===== src/rtl/vga_timing_pkg.sv =====
// Shared constants and types for the VGA horizontal and vertical timing
// generators: standard vertical mode timings and the line-region decode.
package vga_timing_pkg;

  // Screen region a scanline (or pixel) falls in.
  typedef enum logic [1:0] {
    SYNC   = 2'd0,
    BACK   = 2'd1,
    ACTIVE = 2'd2,
    FRONT  = 2'd3
  } region_t;

  // 640x480 @ 60 Hz vertical timing (lines).
  localparam int MODE_640X480_V_SYNC   = 2;
  localparam int MODE_640X480_V_BACK   = 33;
  localparam int MODE_640X480_V_ACTIVE = 480;
  localparam int MODE_640X480_V_FRONT  = 10;

  // 640x480 variant used by the scaled framebuffer path (shorter back porch).
  localparam int MODE_480S_V_SYNC   = 2;
  localparam int MODE_480S_V_BACK   = 29;
  localparam int MODE_480S_V_ACTIVE = 480;
  localparam int MODE_480S_V_FRONT  = 10;

  // 800x600 @ 60 Hz vertical timing (lines).
  localparam int MODE_800X600_V_SYNC   = 4;
  localparam int MODE_800X600_V_BACK   = 23;
  localparam int MODE_800X600_V_ACTIVE = 600;
  localparam int MODE_800X600_V_FRONT  = 1;

  // Map a position inside the frame to its region. Sync comes first,
  // then back porch, active, and front porch fills the rest.
  function automatic region_t line_region(input int line, input int sync,
                                           input int back, input int active);
    region_t r;
    if (line < sync)                      r = SYNC;
    else if (line < sync + back)          r = BACK;
    else if (line < sync + back + active) r = ACTIVE;
    else                                  r = FRONT;
    return r;
  endfunction

endpackage


===== src/rtl/vga_vtiming_if.sv =====
// Signal bundle between the vertical timing generator and its consumers.
// The optional frame_cnt member exists only when VGA_VTIMING_FRAME_CNT_EN
// is defined.
//
// Handshake: there is no valid/ready pair. line_tick is a one-cycle strobe
// qualified by en; every cycle with en && line_tick counts as one line end.
// All timing outputs are registered and change on the clk edge that samples
// a qualifying tick.
interface vga_vtiming_if #(
  parameter int ROW_W = 7
);
  logic             en;
  logic             line_tick;
  logic             vsync;
  logic             v_active;
  logic [ROW_W-1:0] row;
  logic             frame_start;
  logic             last_line;
`ifdef VGA_VTIMING_FRAME_CNT_EN
  logic [15:0]      frame_cnt;
`endif

  // Timing generator side.
  modport master (
    input  en, line_tick,
    output vsync, v_active, row, frame_start, last_line
`ifdef VGA_VTIMING_FRAME_CNT_EN
    , output frame_cnt
`endif
  );

  // Line strobe source / timing consumer side.
  modport slave (
    output en, line_tick,
    input  vsync, v_active, row, frame_start, last_line
`ifdef VGA_VTIMING_FRAME_CNT_EN
    , input frame_cnt
`endif
  );
endinterface


===== src/rtl/vga_row_scaler.sv =====
// Row prescaler: divides active scanlines by SCALE to produce the row index
// used by the pixel fetch logic. Row and prescaler both return to zero on the
// tick that ends the last active line, so row is 0 outside the active window.
module vga_row_scaler #(
  parameter int SCALE = 5,
  parameter int ROW_W = 7
) (
  input  logic             clk,
  input  logic             reset,
  input  logic             tick,        // counted line tick (en already applied)
  input  logic             active,      // line now ending is an active line
  input  logic             last_active, // line now ending is the last active line
  output logic [ROW_W-1:0] row
);
  localparam int SUB_W = (SCALE > 1) ? $clog2(SCALE) : 1;

  logic [SUB_W-1:0] sub_cnt_q, sub_cnt_d;
  logic [ROW_W-1:0] row_q, row_d;

  // Next prescaler / row value on each tick that ends an active line.
  always_comb begin
    sub_cnt_d = sub_cnt_q;
    row_d     = row_q;
    if (tick && active) begin
      if (last_active) begin
        sub_cnt_d = '0;
        row_d     = '0;
      end else if (sub_cnt_q == SUB_W'(SCALE - 1)) begin
        sub_cnt_d = '0;
        row_d     = row_q + ROW_W'(1);
      end else begin
        sub_cnt_d = sub_cnt_q + SUB_W'(1);
      end
    end
  end

  // Prescaler and row registers.
  always_ff @(posedge clk or posedge reset) begin
    if (reset) begin
      sub_cnt_q <= '0;
      row_q     <= '0;
    end else begin
      sub_cnt_q <= sub_cnt_d;
      row_q     <= row_d;
    end
  end

  assign row = row_q;
endmodule


===== src/rtl/vga_vtiming.sv =====
// Vertical timing generator. Counts scanlines from the horizontal generator's
// line strobe and produces vsync, the active window, frame_start, last_line
// and the replicated row index. Defining VGA_VTIMING_FRAME_CNT_EN adds a
// 16-bit frame counter to the interface.
module vga_vtiming
  import vga_timing_pkg::*;
#(
  parameter int V_SYNC          = 2,
  parameter int V_BACK          = 29,
  parameter int V_ACTIVE        = 480,
  parameter int V_FRONT         = 10,
  parameter int SCALE           = 5,
  parameter int ROW_W           = 7,
  parameter bit SYNC_ACTIVE_LOW = 1'b1
) (
  input  logic          clk,
  input  logic          reset,
  vga_vtiming_if.master vif
);
  localparam int V_TOTAL   = V_SYNC + V_BACK + V_ACTIVE + V_FRONT;
  localparam int LINE_W    = (V_TOTAL > 1) ? $clog2(V_TOTAL) : 1;
  localparam int ACT_LAST  = V_SYNC + V_BACK + V_ACTIVE - 1;
  localparam int ROWS      = (SCALE > 0) ? (V_ACTIVE / SCALE) : 1;
  localparam logic SYNC_ON = SYNC_ACTIVE_LOW ? 1'b0 : 1'b1;

  // Illegal parameter sets stop elaboration.
  if (V_SYNC < 1 || V_BACK < 0 || V_ACTIVE < 1 || V_FRONT < 0 || SCALE < 1 ||
      ROW_W < 1 || V_TOTAL < 2 || (V_ACTIVE % SCALE) != 0 ||
      ROW_W < $clog2(ROWS)) begin : g_param_check
    $error("vga_vtiming: illegal parameter set");
  end

  logic              count;
  logic              wrap;
  logic [LINE_W-1:0] line_cnt_q, line_cnt_d;
  region_t           region_d;
  logic              vsync_q, vsync_d;
  logic              v_active_q, v_active_d;
  logic              frame_start_q, frame_start_d;
  logic              last_line_q, last_line_d;
  logic [ROW_W-1:0]  row_w;

  assign count = vif.en && vif.line_tick;
  assign wrap  = (line_cnt_q == LINE_W'(V_TOTAL - 1));

  // Next line number and the registered outputs decoded from it, so every
  // output changes on the same edge as the line counter.
  always_comb begin
    line_cnt_d = line_cnt_q;
    if (count) line_cnt_d = wrap ? '0 : line_cnt_q + LINE_W'(1);
    region_d      = line_region(int'(line_cnt_d), V_SYNC, V_BACK, V_ACTIVE);
    vsync_d       = (region_d == SYNC) ? SYNC_ON : ~SYNC_ON;
    v_active_d    = (region_d == ACTIVE);
    last_line_d   = (line_cnt_d == LINE_W'(V_TOTAL - 1));
    // Pulse only for the edge that wraps; it never stretches while en is low.
    frame_start_d = count && wrap;
  end

  // Line counter and output registers; reset lands in line 0 (sync pulse).
  always_ff @(posedge clk or posedge reset) begin
    if (reset) begin
      line_cnt_q    <= '0;
      vsync_q       <= SYNC_ON;
      v_active_q    <= 1'b0;
      frame_start_q <= 1'b0;
      last_line_q   <= 1'b0;
    end else begin
      line_cnt_q    <= line_cnt_d;
      vsync_q       <= vsync_d;
      v_active_q    <= v_active_d;
      frame_start_q <= frame_start_d;
      last_line_q   <= last_line_d;
    end
  end

  // v_active_q describes the line currently ending, which is what the
  // prescaler needs when the tick arrives.
  vga_row_scaler #(
    .SCALE (SCALE),
    .ROW_W (ROW_W)
  ) u_row_scaler (
    .clk         (clk),
    .reset       (reset),
    .tick        (count),
    .active      (v_active_q),
    .last_active (line_cnt_q == LINE_W'(ACT_LAST)),
    .row         (row_w)
  );

  assign vif.vsync       = vsync_q;
  assign vif.v_active    = v_active_q;
  assign vif.row         = row_w;
  assign vif.frame_start = frame_start_q;
  assign vif.last_line   = last_line_q;

`ifdef VGA_VTIMING_FRAME_CNT_EN
  logic [15:0] frame_cnt_q, frame_cnt_d;

  // Frame counter steps together with frame_start and wraps naturally.
  always_comb begin
    frame_cnt_d = frame_cnt_q;
    if (count && wrap) frame_cnt_d = frame_cnt_q + 16'd1;
  end

  // Frame counter register.
  always_ff @(posedge clk or posedge reset) begin
    if (reset) frame_cnt_q <= '0;
    else       frame_cnt_q <= frame_cnt_d;
  end

  assign vif.frame_cnt = frame_cnt_q;
`endif
endmodule


===== src/flat_wrapper.sv =====
// flat-port wrapper written by rule: the top's interface ports become plain ports
module vga_vtiming_flat import vga_timing_pkg::*;
#(
  parameter int V_SYNC          = 2,
  parameter int V_BACK          = 29,
  parameter int V_ACTIVE        = 480,
  parameter int V_FRONT         = 10,
  parameter int SCALE           = 5,
  parameter int ROW_W           = 7,
  parameter bit SYNC_ACTIVE_LOW = 1'b1
)
  (clk, reset, vif_en, vif_line_tick, vif_vsync, vif_v_active, vif_row, vif_frame_start, vif_last_line);
  vga_vtiming_if #(.ROW_W(ROW_W)) vif_i ();
  input  logic clk;
  input  logic reset;
  input wire logic [$bits(vif_i.en)-1:0] vif_en;
  input wire logic [$bits(vif_i.line_tick)-1:0] vif_line_tick;
  output wire logic [$bits(vif_i.vsync)-1:0] vif_vsync;
  output wire logic [$bits(vif_i.v_active)-1:0] vif_v_active;
  output wire logic [$bits(vif_i.row)-1:0] vif_row;
  output wire logic [$bits(vif_i.frame_start)-1:0] vif_frame_start;
  output wire logic [$bits(vif_i.last_line)-1:0] vif_last_line;
  assign vif_i.en = vif_en;
  assign vif_i.line_tick = vif_line_tick;
  assign vif_vsync = vif_i.vsync;
  assign vif_v_active = vif_i.v_active;
  assign vif_row = vif_i.row;
  assign vif_frame_start = vif_i.frame_start;
  assign vif_last_line = vif_i.last_line;
  vga_vtiming #(.V_SYNC(V_SYNC), .V_BACK(V_BACK), .V_ACTIVE(V_ACTIVE), .V_FRONT(V_FRONT), .SCALE(SCALE), .ROW_W(ROW_W), .SYNC_ACTIVE_LOW(SYNC_ACTIVE_LOW)) u_core (.clk(clk), .reset(reset), .vif(vif_i));
endmodule

===== config.mk =====
export PLATFORM = ihp-sg13g2
export DESIGN_NAME = vga_vtiming_flat
export DESIGN_NICKNAME = d
export VERILOG_FILES = /design/src/rtl/vga_timing_pkg.sv /design/src/rtl/vga_vtiming_if.sv /design/src/rtl/vga_row_scaler.sv /design/src/rtl/vga_vtiming.sv /design/src/flat_wrapper.sv
export SDC_FILE = /design/constraint.sdc
export NUM_CORES = 1
export LEC_CHECK = 0
export ABC_AREA = 1
export BUFFER_PORTS_ARGS = -buffer_cell sg13g2_buf_4
export CORE_MARGIN = 20
export CORE_UTILIZATION = 30
export DETAILED_ROUTE_END_ITERATION = 16
export GPL_ROUTABILITY_DRIVEN = 0
export HOLD_SLACK_MARGIN = 0.02
export SYNTH_ARGS = -nofsm -noshare
export SYNTH_HDL_FRONTEND = slang
export SYNTH_SLANG_ARGS = --single-unit

===== constraint.sdc =====
create_clock -name clk -period 1.4 [get_ports clk]
set_input_delay 0.42 -clock clk [delete_from_list [all_inputs] [get_ports clk]]
set_output_delay 0.42 -clock clk [all_outputs]
set_load 0.005 [all_outputs]

======== Word-level counts from Yosys, hierarchy flattened ========
Cells that the tools add are included.
cells by class
  muxes and demuxes ....................... 10
  equal/unequal tests ..................... 5
  add/sub/neg operators ................... 3
  order comparisons ....................... 3
  reductions and logical operators ........ 6
operators by type and width
  kind                                                         count
  == test 10 bit, second input constant                        2
  2-to-1 mux 10 bit                                            2
  2-to-1 mux 7 bit                                             2
  adder 10 x 1 -> 10 bit, second input constant                1
  == test 10 x 9 -> 1 bit, second input constant               1
  less-than comparator 10 x 2 -> 1 bit, second input constant  1
  less-than comparator 10 x 5 -> 1 bit, second input constant  1
  less-than comparator 10 x 9 -> 1 bit, second input constant  1
  adder 7 x 1 -> 7 bit, second input constant                  1
  2-to-1 mux 3 bit                                             2
  2-to-1 mux 2 bit                                             2
  adder 3 x 1 -> 3 bit, second input constant                  1
  == test 3 bit, second input constant                         1
  logical AND 1 bit                                            3
  == test 2 bit, second input constant                         1
  logical NOT 2 bit                                            1
  2-to-1 mux 1 bit                                             2
  AND reduction 2 bit                                          1
  nonzero test 2 bit                                           1
word-level totals
  output and inout port bits .............. 11
  input port bits ......................... 4
  register bits after elaboration ......... 24
  word-level logic and storage cells ...... 34

======== Logic depth before layout (Yosys ltp) ========
Gate-level depths: netlist of run 1.
  depth in word-level cells ............... 9
  gate-level depth with buffers ........... 11
  mapped depth without buffers ............ 11

======== By module ========
Synthesis of run 1 repeated with hierarchy kept, for this count alone.
second synthesis, totals
  cells, all modules ...................... 158
  area total of the unflattened synthesis .. 2326.0 um^2
modules (own cells, without submodules)
  module          instances  area each (um^2)  cells an instance  sequential area each (um^2)
  vga_vtiming     1          1427.9            99                 685.8
  vga_row_scaler  1          898.1             59                 489.9

======== Worst setup path before layout of run 1 ========
No wires, ideal clock.
  path type ............................... in2reg
  from .................................... input vif_line_tick
  to ...................................... register u_core.last_line_q, in the netlist u_core.vif.last_line
  arrival time ............................ 1.105 ns
  path buffers ............................ 0
  stages .................................. 9
  required time ........................... 1.279 ns
  path slack .............................. 0.174 ns
  setup time .............................. 0.121 ns
  cells stage by stage .................... nand2_2 > nor2_2 > nand2_2 > nor2_2 > nand3_1 > xnor2_1 > nor2_1 > nand2_1 > nor2_1
on the way
  longest elaborated chain between the ends .. 3
RTL lines
  element                   line                text
  start, declared           flat_wrapper.sv:17  input wire logic [$bits(vif_i.line_tick)-1:0] vif_line_tick;
  logical AND 1 bit         vga_vtiming.sv:43   assign count = vif.en && vif.line_tick;
  2-to-1 mux 10 bit         vga_vtiming.sv:50   if (count) line_cnt_d = wrap ? '0 : line_cnt_q + LINE_W'(1);
  via u_core.line_cnt_d[7]  vga_vtiming.sv:35   logic [LINE_W-1:0] line_cnt_q, line_cnt_d;
  == test 10 bit            vga_vtiming.sv:54   last_line_d = (line_cnt_d == LINE_W'(V_TOTAL - 1));
  via u_core.last_line_d    vga_vtiming.sv:40   logic last_line_q, last_line_d;
  end signal, assigned      vga_vtiming.sv:72   last_line_q <= last_line_d;
  end, declared             vga_vtiming.sv:40
The timed path passes the listed nets, and every way through them passes these cells.
A chain may end at the register's enable or synchronous reset.

======== Final worst setup path of run 1 ========
Ends and elaborated chain as after synthesis.

==> impl_metrics.py, run 1 <==
metrics = {
    "logic_synthesis": {
        "synth_largest_type_area_fraction": 0.504,
        "syn-instance-count": 167,
        "yosys.cell_count.top_type": "nand2_1",
        "synthesis.area_um2": 2330,
        "synthFlopType": "dfrbpq_1",
        "cell_type_with_the_highest_aggregate_area_in_the_netlist": "dfrbpq_1",
        "netlist-cell-type-count": 20,
        "synth_seq_area_share": 0.504,
        "syn-mean-instance-area_um2": 14.0,
        "yosysWarnings": 1,
        "ys_ff_latch": 24,
        "post_synth_most_frequent_cells": "36 x nand2_1, 28 x inv_1, 24 x dfrbpq_1",
        "syn_nets": 171,
        "synthTopCellsByArea": "dfrbpq_1 50%, nand2_1 11%, nor2_1 7.2%",
    },
    "detailed_routing": {
        "routed_via_density": 5.32,
        "totalWireLength_mm": 3.54,
        "drt_pre_antenna_iters": 4,
        "vias": 1070,
        "drtAntennaViolNets": 0,
        "detail_route.drc_violations": 0,
        "wl_per_cell_um": 17.6,
        "detailed_route_iter0_violations": 20,
    },
    "placement": {
        "dp.cells": 196,
        "port_buffers": 14,
        "post-dp-hpwl_mm": 2.85,
    },
    "timing": {
        "final-setup-viol-count": 0,
        "finalHoldViolCount": 0,
        "timing.final.crit_period_ns": 1.19,
        "timing.final.max_slew_violations": 0,
        "fmax_mhz": 838,
        "max-slew-margin-rel": 0.927,
        "tightest_slew_ns": 0.183,
        "finalClockSkew_ns": 0.00398,
        "max_fanout_violation_count": 0,
        "rsz_0062_raised_after_global_routing": "no",
        "fin_worst_hold_slack_ns": 0.319,
        "layout_worst_path_cycle_share": 0.853,
    },
    "clock_network": {
        "number_of_sinks_handled_by_clock_tree_synthesis": 24,
        "hold_buffers_post_cts": 0,
        "cts.htree.levels": 2,
        "tritoncts": "done",
        "clock_path_buffers": 2,
        "cts_buffers": 5,
        "clk-insertion-delay-late_ns": 0.19,
        "cts_setup_buffers": 0,
        "path_clk_slew_ns": 0.05,
        "post_cts.resized_instances": 0,
        "root_buffer": "buf_4",
    },
    "run_status": {
        "status": "completed",
    },
    "floorplanning": {
        "n_tap_cell": 0,
        "fp.dieW_um": 128,
        "core_um2": 7300,
        "placement_rows": 22,
        "starting_density_of_the_core": 0.319,
        "design.portCount": 15,
        "dieHeight_um": 128,
        "design.die.area_um2": 16400,
    },
    "grt": {
        "antenna_violations_before_repair": 0,
        "grt_start_max_net_pins": 9,
        "grt_pass1_wl_mm": 5.97,
        "first_global_vias": 1114,
        "grtUsageTotal": 0.0327,
        "grt_overflow_total": 0,
    },
    "critical_path": {
        "worstPathMaxFanout": 4,
        "timing.critical_path.to_type": "flip-flop",
        "r2r_cells": 11,
        "critical_path.startpoint_type": "input pin",
        "timing.setup.critical_path_class": "input pin to flip-flop",
        "worstPathArrival_ns": 1.26,
        "regToRegStartpoint": "u_core.line_cnt_q[2]",
        "endpoint": "u_core.vif.last_line",
        "regToRegEndpoint": "u_core.vif.v_active",
        "cp.required_ns": 1.47,
        "worst-r2r-setup-slack_ns": 0.24,
        "crit_start": "vif_line_tick",
    },
    "pwr": {
        "power.density_cell_area_nw_per_um2": 648,
        "irDropWorstVdd_v": 0.00562,
        "power.static_leakage_nw": 298,
    },
    "layout": {
        "diodes": 0,
        "nNetsFinal": 207,
        "fillerInstances": 472,
        "post_layout_nonfiller_instances": 201,
        "drive_gt1_frac": 0.159,
        "area_growth_pct": 16.6,
    },
    "min_path": {
        "min-delay-path-class": "flip-flop to flip-flop",
    },
    "flow_run": {
        "max_cap_viol_count": 0,
    },
}
-- worst min path at each step --
stage                                           startpoint                               end  cells after the start
after floorplan           u_core.u_row_scaler.sub_cnt_q[1]  u_core.u_row_scaler.sub_cnt_q[1]                      2
after global placement          u_core.u_row_scaler.row[4]        u_core.u_row_scaler.row[4]                      2
after detailed placement  u_core.u_row_scaler.sub_cnt_q[1]  u_core.u_row_scaler.sub_cnt_q[1]                      2
after CTS                       u_core.u_row_scaler.row[4]        u_core.u_row_scaler.row[4]                      2
after global routing            u_core.u_row_scaler.row[4]        u_core.u_row_scaler.row[4]                      2
final                           u_core.u_row_scaler.row[4]        u_core.u_row_scaler.row[4]                      2
-- flip-flops by register name, summed over array words and instances (netlist names) --
signal and flops:
u_core.vif.frame_start 1, u_core.line_cnt_q 10, u_core.u_row_scaler.sub_cnt_q 3, u_core.vif.last_line 1
u_core.vif.v_active 1, u_core.u_row_scaler.row 7, u_core.vif.vsync 1
-- per-layer routing --
layer	track usage	share of wire	wire length, µm
Metal5	0	0	0
Metal2	0.0748	0.52	1840
Metal4	0	0.010	37
Metal3	0.0578	0.47	1660
-- worst max-delay path, cell delays in order --
cell,delay [ns]
buf_4,0.07
nand3_1,0.10
nor2_1,0.13
nand3_1,0.13
xnor2_1,0.12
nor2_1,0.12
nand3_1,0.10
nor2_1,0.08
-- logic make-up (layout without fill, tap and decap cells) --
kind of cell    after synthesis  count (layout)  share of synthesized area
xor+xnor                      7               7                     0.0435
simple gates                 93              93                      0.327
flops                        24              24                      0.504
buf+inv                      30              64                     0.0731
compound gates               13              13                     0.0529
-- per-stage QoR --
stage / total power, mW / area [µm²] / TNS (ns) / setup slack [ns] / util
finish: 1.76 / 2720 / 0 / 0.206 / 0.373
global route: 1.87 / 2720 / 0 / 0.0724 / 0.373
CTS: 1.78 / 2720 / 0 / 0.189 / 0.373
detailed placement: 1.50 / 2650 / -0.00393 / -0.00393 / 0.363
global placement: 1.50 / 2650 / -0.0105 / -0.0105 / 0.363
floorplan: 1.40 / 2330 / 0 / 0.174 / -
-- where the power goes --
group          internal [mW]  switching [mW]
logic                  0.145           0.201
clock network          0.132           0.141
registers               1.05          0.0905
total                   1.33           0.433
-- final cells by class --
cell class / count / area [µm²] / area share
sequential: 24 / 1180 / 0.432
multi-input combinational: 113 / 987 / 0.363
timing repair buffer: 29 / 316 / 0.116
inverter: 30 / 171 / 0.0627
clock buffer: 5 / 72.6 / 0.0267
-- layout by cell type, fill, tap and decap left out --
master | netlist | routed
xor2_1 | 2 | 2
nor2_1 | 23 | 23
o21ai_1 | 7 | 7
nand2_2 | 5 | 5
a21o_1 | 1 | 1
inv_2 | 1 | 1
nor3_1 | 3 | 3
dfrbpq_1 | 24 | 24
a22oi_1 | 1 | 1
buf_2 | 0 | 2
nand3_1 | 14 | 14
nor2b_2 | 1 | 1
nor2b_1 | 3 | 3
buf_1 | 0 | 13
nand2_1 | 36 | 36
nor2_2 | 3 | 3
a21oi_1 | 4 | 4
buf_4 | 0 | 19
inv_4 | 1 | 1
xnor2_1 | 5 | 5
nand2b_1 | 3 | 3
nand3b_1 | 2 | 2
inv_1 | 28 | 28
Power figures use the tool's default switching activity.
==> run 2, diff against run 1 <==
--- a/config.mk
+++ b/config.mk
@@ -12,6 +12,7 @@
 export DETAILED_ROUTE_END_ITERATION = 16
 export GPL_ROUTABILITY_DRIVEN = 0
 export HOLD_SLACK_MARGIN = 0.02
+export RECOVER_POWER = 50
 export SYNTH_ARGS = -nofsm -noshare
 export SYNTH_HDL_FRONTEND = slang
 export SYNTH_SLANG_ARGS = --single-unit
==> run 2 against run 1 <==
  * Utilization is 0.15 points lower
  * Combinational power down 1%
  * Sequential power barely moved
  * Via count decreased by 0.19%
  * Critical path type unchanged
  * Clock power about the same
  * Flip-flop and latch count stayed put
  * Worst setup slack got worse by 0.029 ns
  * Die area is the same
  * Global-route usage unchanged
  * Register-to-register slack about the same
==> impl_metrics.py, run 2 (synthesis results as in run 1) <==
metrics = {
    "timing": {
        "max-slew-margin-rel": 0.912,
        "fin_worst_hold_slack_ns": 0.320,
        "timing.final.max_slew_violations": 0,
        "layout_worst_path_cycle_share": 0.874,
        "rsz_0062_raised_after_global_routing": "no",
        "postLayoutSetupSlackWorst_ns": 0.177,
        "fmax_mhz": 818,
        "timing.final.crit_period_ns": 1.22,
        "tightest_slew_ns": 0.220,
        "finalSetupTns_ns": 0,
        "finalHoldViolCount": 0,
        "max_fanout_violation_count": 0,
        "final-setup-viol-count": 0,
        "finalClockSkew_ns": 0.00456,
    },
    "critical_path": {
        "worstPathArrival_ns": 1.30,
        "r2r_cells": 11,
        "critical_path.startpoint_type": "input pin",
        "regToRegStartpoint": "u_core.line_cnt_q[2]",
        "cp.required_ns": 1.48,
        "worst-path-buf-inv": 1,
        "timing.setup.critical_path_class": "input pin to flip-flop",
        "worst-r2r-setup-slack_ns": 0.23,
        "crit_start": "vif_line_tick",
        "worstPathMaxFanout": 4,
        "worst_path_largest_cell_delay_ns": 0.10,
        "regToRegEndpoint": "u_core.vif.v_active",
        "endpoint": "u_core.vif.v_active",
        "timing.critical_path.to_type": "flip-flop",
        "critical_path.most_common_cell": "nand2_1",
        "largest_delay_share_family_worst_path": "simple AND/OR/NAND/NOR gates",
        "critical_path.cell_chain": "buf_4 > nand2_1 > nor2_1 > nand2_2 > nor2_2 > nand2_1 > nand2_1 > nand2_1 > nor2b_1 > nand2_1 > nor2_1 > nor2_1",
        "critical_path_stages": 12,
        "critPathSlowestCell": "nor2_1",
    },
    "grt": {
        "first_global_vias": 1114,
        "grt_start_max_net_pins": 9,
        "antenna_violations_before_repair": 0,
        "grtUsageTotal": 0.0327,
        "grt_overflow_total": 0,
        "grt_pass1_wl_mm": 5.97,
    },
    "run_status": {
        "status": "completed",
    },
    "layout": {
        "area_growth_pct": 16.2,
        "layout_common_cells": "37 x nand2_1, 28 x inv_1, 24 x nor2_1, 24 x dfrbpq_1",
        "largest_register_ffs": 10,
        "max_flop_register": "u_core.line_cnt_q",
        "layout.cells.most_common": "nand2_1",
        "drive_gt1_frac": 0.119,
        "diodes": 0,
        "fillerInstances": 474,
        "nNetsFinal": 207,
        "post_layout_nonfiller_instances": 201,
    },
    "detailed_routing": {
        "vias": 1068,
        "drt_pre_antenna_iters": 4,
        "wl_per_cell_um": 17.6,
        "detail_route.drc_violations": 0,
        "drtAntennaViolNets": 0,
        "totalWireLength_mm": 3.53,
        "detailed_route_iter0_violations": 24,
        "routed_via_density": 5.31,
    },
    "pwr": {
        "power.static_leakage_nw": 297,
        "power.density_cell_area_nw_per_um2": 649,
        "total_power_mw": 1.76,
        "irDropWorstVdd_v": 0.00561,
    },
    "floorplanning": {
        "core_um2": 7300,
        "dieHeight_um": 128,
        "design.portCount": 15,
        "fp.dieW_um": 128,
        "placement_rows": 22,
        "starting_density_of_the_core": 0.319,
        "n_tap_cell": 0,
        "design.die.area_um2": 16400,
    },
    "flow_run": {
        "max_cap_viol_count": 0,
    },
    "min_path": {
        "min-delay-path-class": "flip-flop to flip-flop",
    },
    "clock_network": {
        "clk-insertion-delay-late_ns": 0.19,
        "cts_buffers": 5,
        "post_cts.resized_instances": 0,
        "tritoncts": "done",
        "hold_buffers_post_cts": 0,
        "number_of_sinks_handled_by_clock_tree_synthesis": 24,
        "cts_setup_buffers": 0,
        "path_clk_slew_ns": 0.05,
        "clock_path_buffers": 2,
        "cts.htree.levels": 2,
        "root_buffer": "buf_4",
    },
    "placement": {
        "port_buffers": 14,
        "post-dp-hpwl_mm": 2.85,
        "dp.cells": 196,
        "place_worst_setup_slack_ns": -0.00393,
    },
}
run 2: cell count changes in the layout (fill, tap and decap cells not counted), moves of 2 or more:
cell,before,now
buf_4,19,15
dlygate4sd2_1,0,4
buf_1,13,15
buf_2,2,0
run 2: worst min-delay path by stage:
stage | from | endpoint | depth (start not counted)
final | u_core.u_row_scaler.row[4] | u_core.u_row_scaler.row[4] | 2
after global routing | u_core.u_row_scaler.row[4] | u_core.u_row_scaler.row[4] | 2
after CTS | u_core.u_row_scaler.row[4] | u_core.u_row_scaler.row[4] | 2
after detailed placement | u_core.u_row_scaler.sub_cnt_q[1] | u_core.u_row_scaler.sub_cnt_q[1] | 2
after global placement | u_core.u_row_scaler.row[4] | u_core.u_row_scaler.row[4] | 2
after floorplan | u_core.u_row_scaler.sub_cnt_q[1] | u_core.u_row_scaler.sub_cnt_q[1] | 2
run 2: cell type report:
cell class	count	area (µm²)	share of cell area
clock buffers	5	72.6	0.0268
inverters	30	171	0.0629
multi-input cells	113	980	0.361
flip-flops and latches	24	1180	0.434
repair buffers	29	312	0.115
run 2: routing by layer:
layer / vias to the layer above / wire, µm / track usage / part of all wire
Metal1: 599 / - / - / -
Metal2: 463 / 1850 / 0.0748 / 0.52
Metal3: 6 / 1660 / 0.0578 / 0.47
Metal4: 0 / 22 / 0 / 0.0062
Metal5: - / 0 / 0 / 0
run 2: report_power, final:
group          switching (mW)  internal, mW
clock                   0.141         0.132
combinational           0.199         0.143
sequential             0.0906          1.05
total                   0.431          1.33
run 2: through the flow:
stage           util  instance area, µm²
6_report       0.371                2710
5_1_grt        0.371                2710
4_1_cts        0.373                2720
3_5_place_dp   0.363                2650
3_3_place_gp   0.363                2650
2_1_floorplan      -                2330
run 2: tightest hold or removal path, stage by stage, from the launching register on:
cell      delay, ns
dfrbpq_1       0.18
inv_1          0.05
a21oi_1        0.06
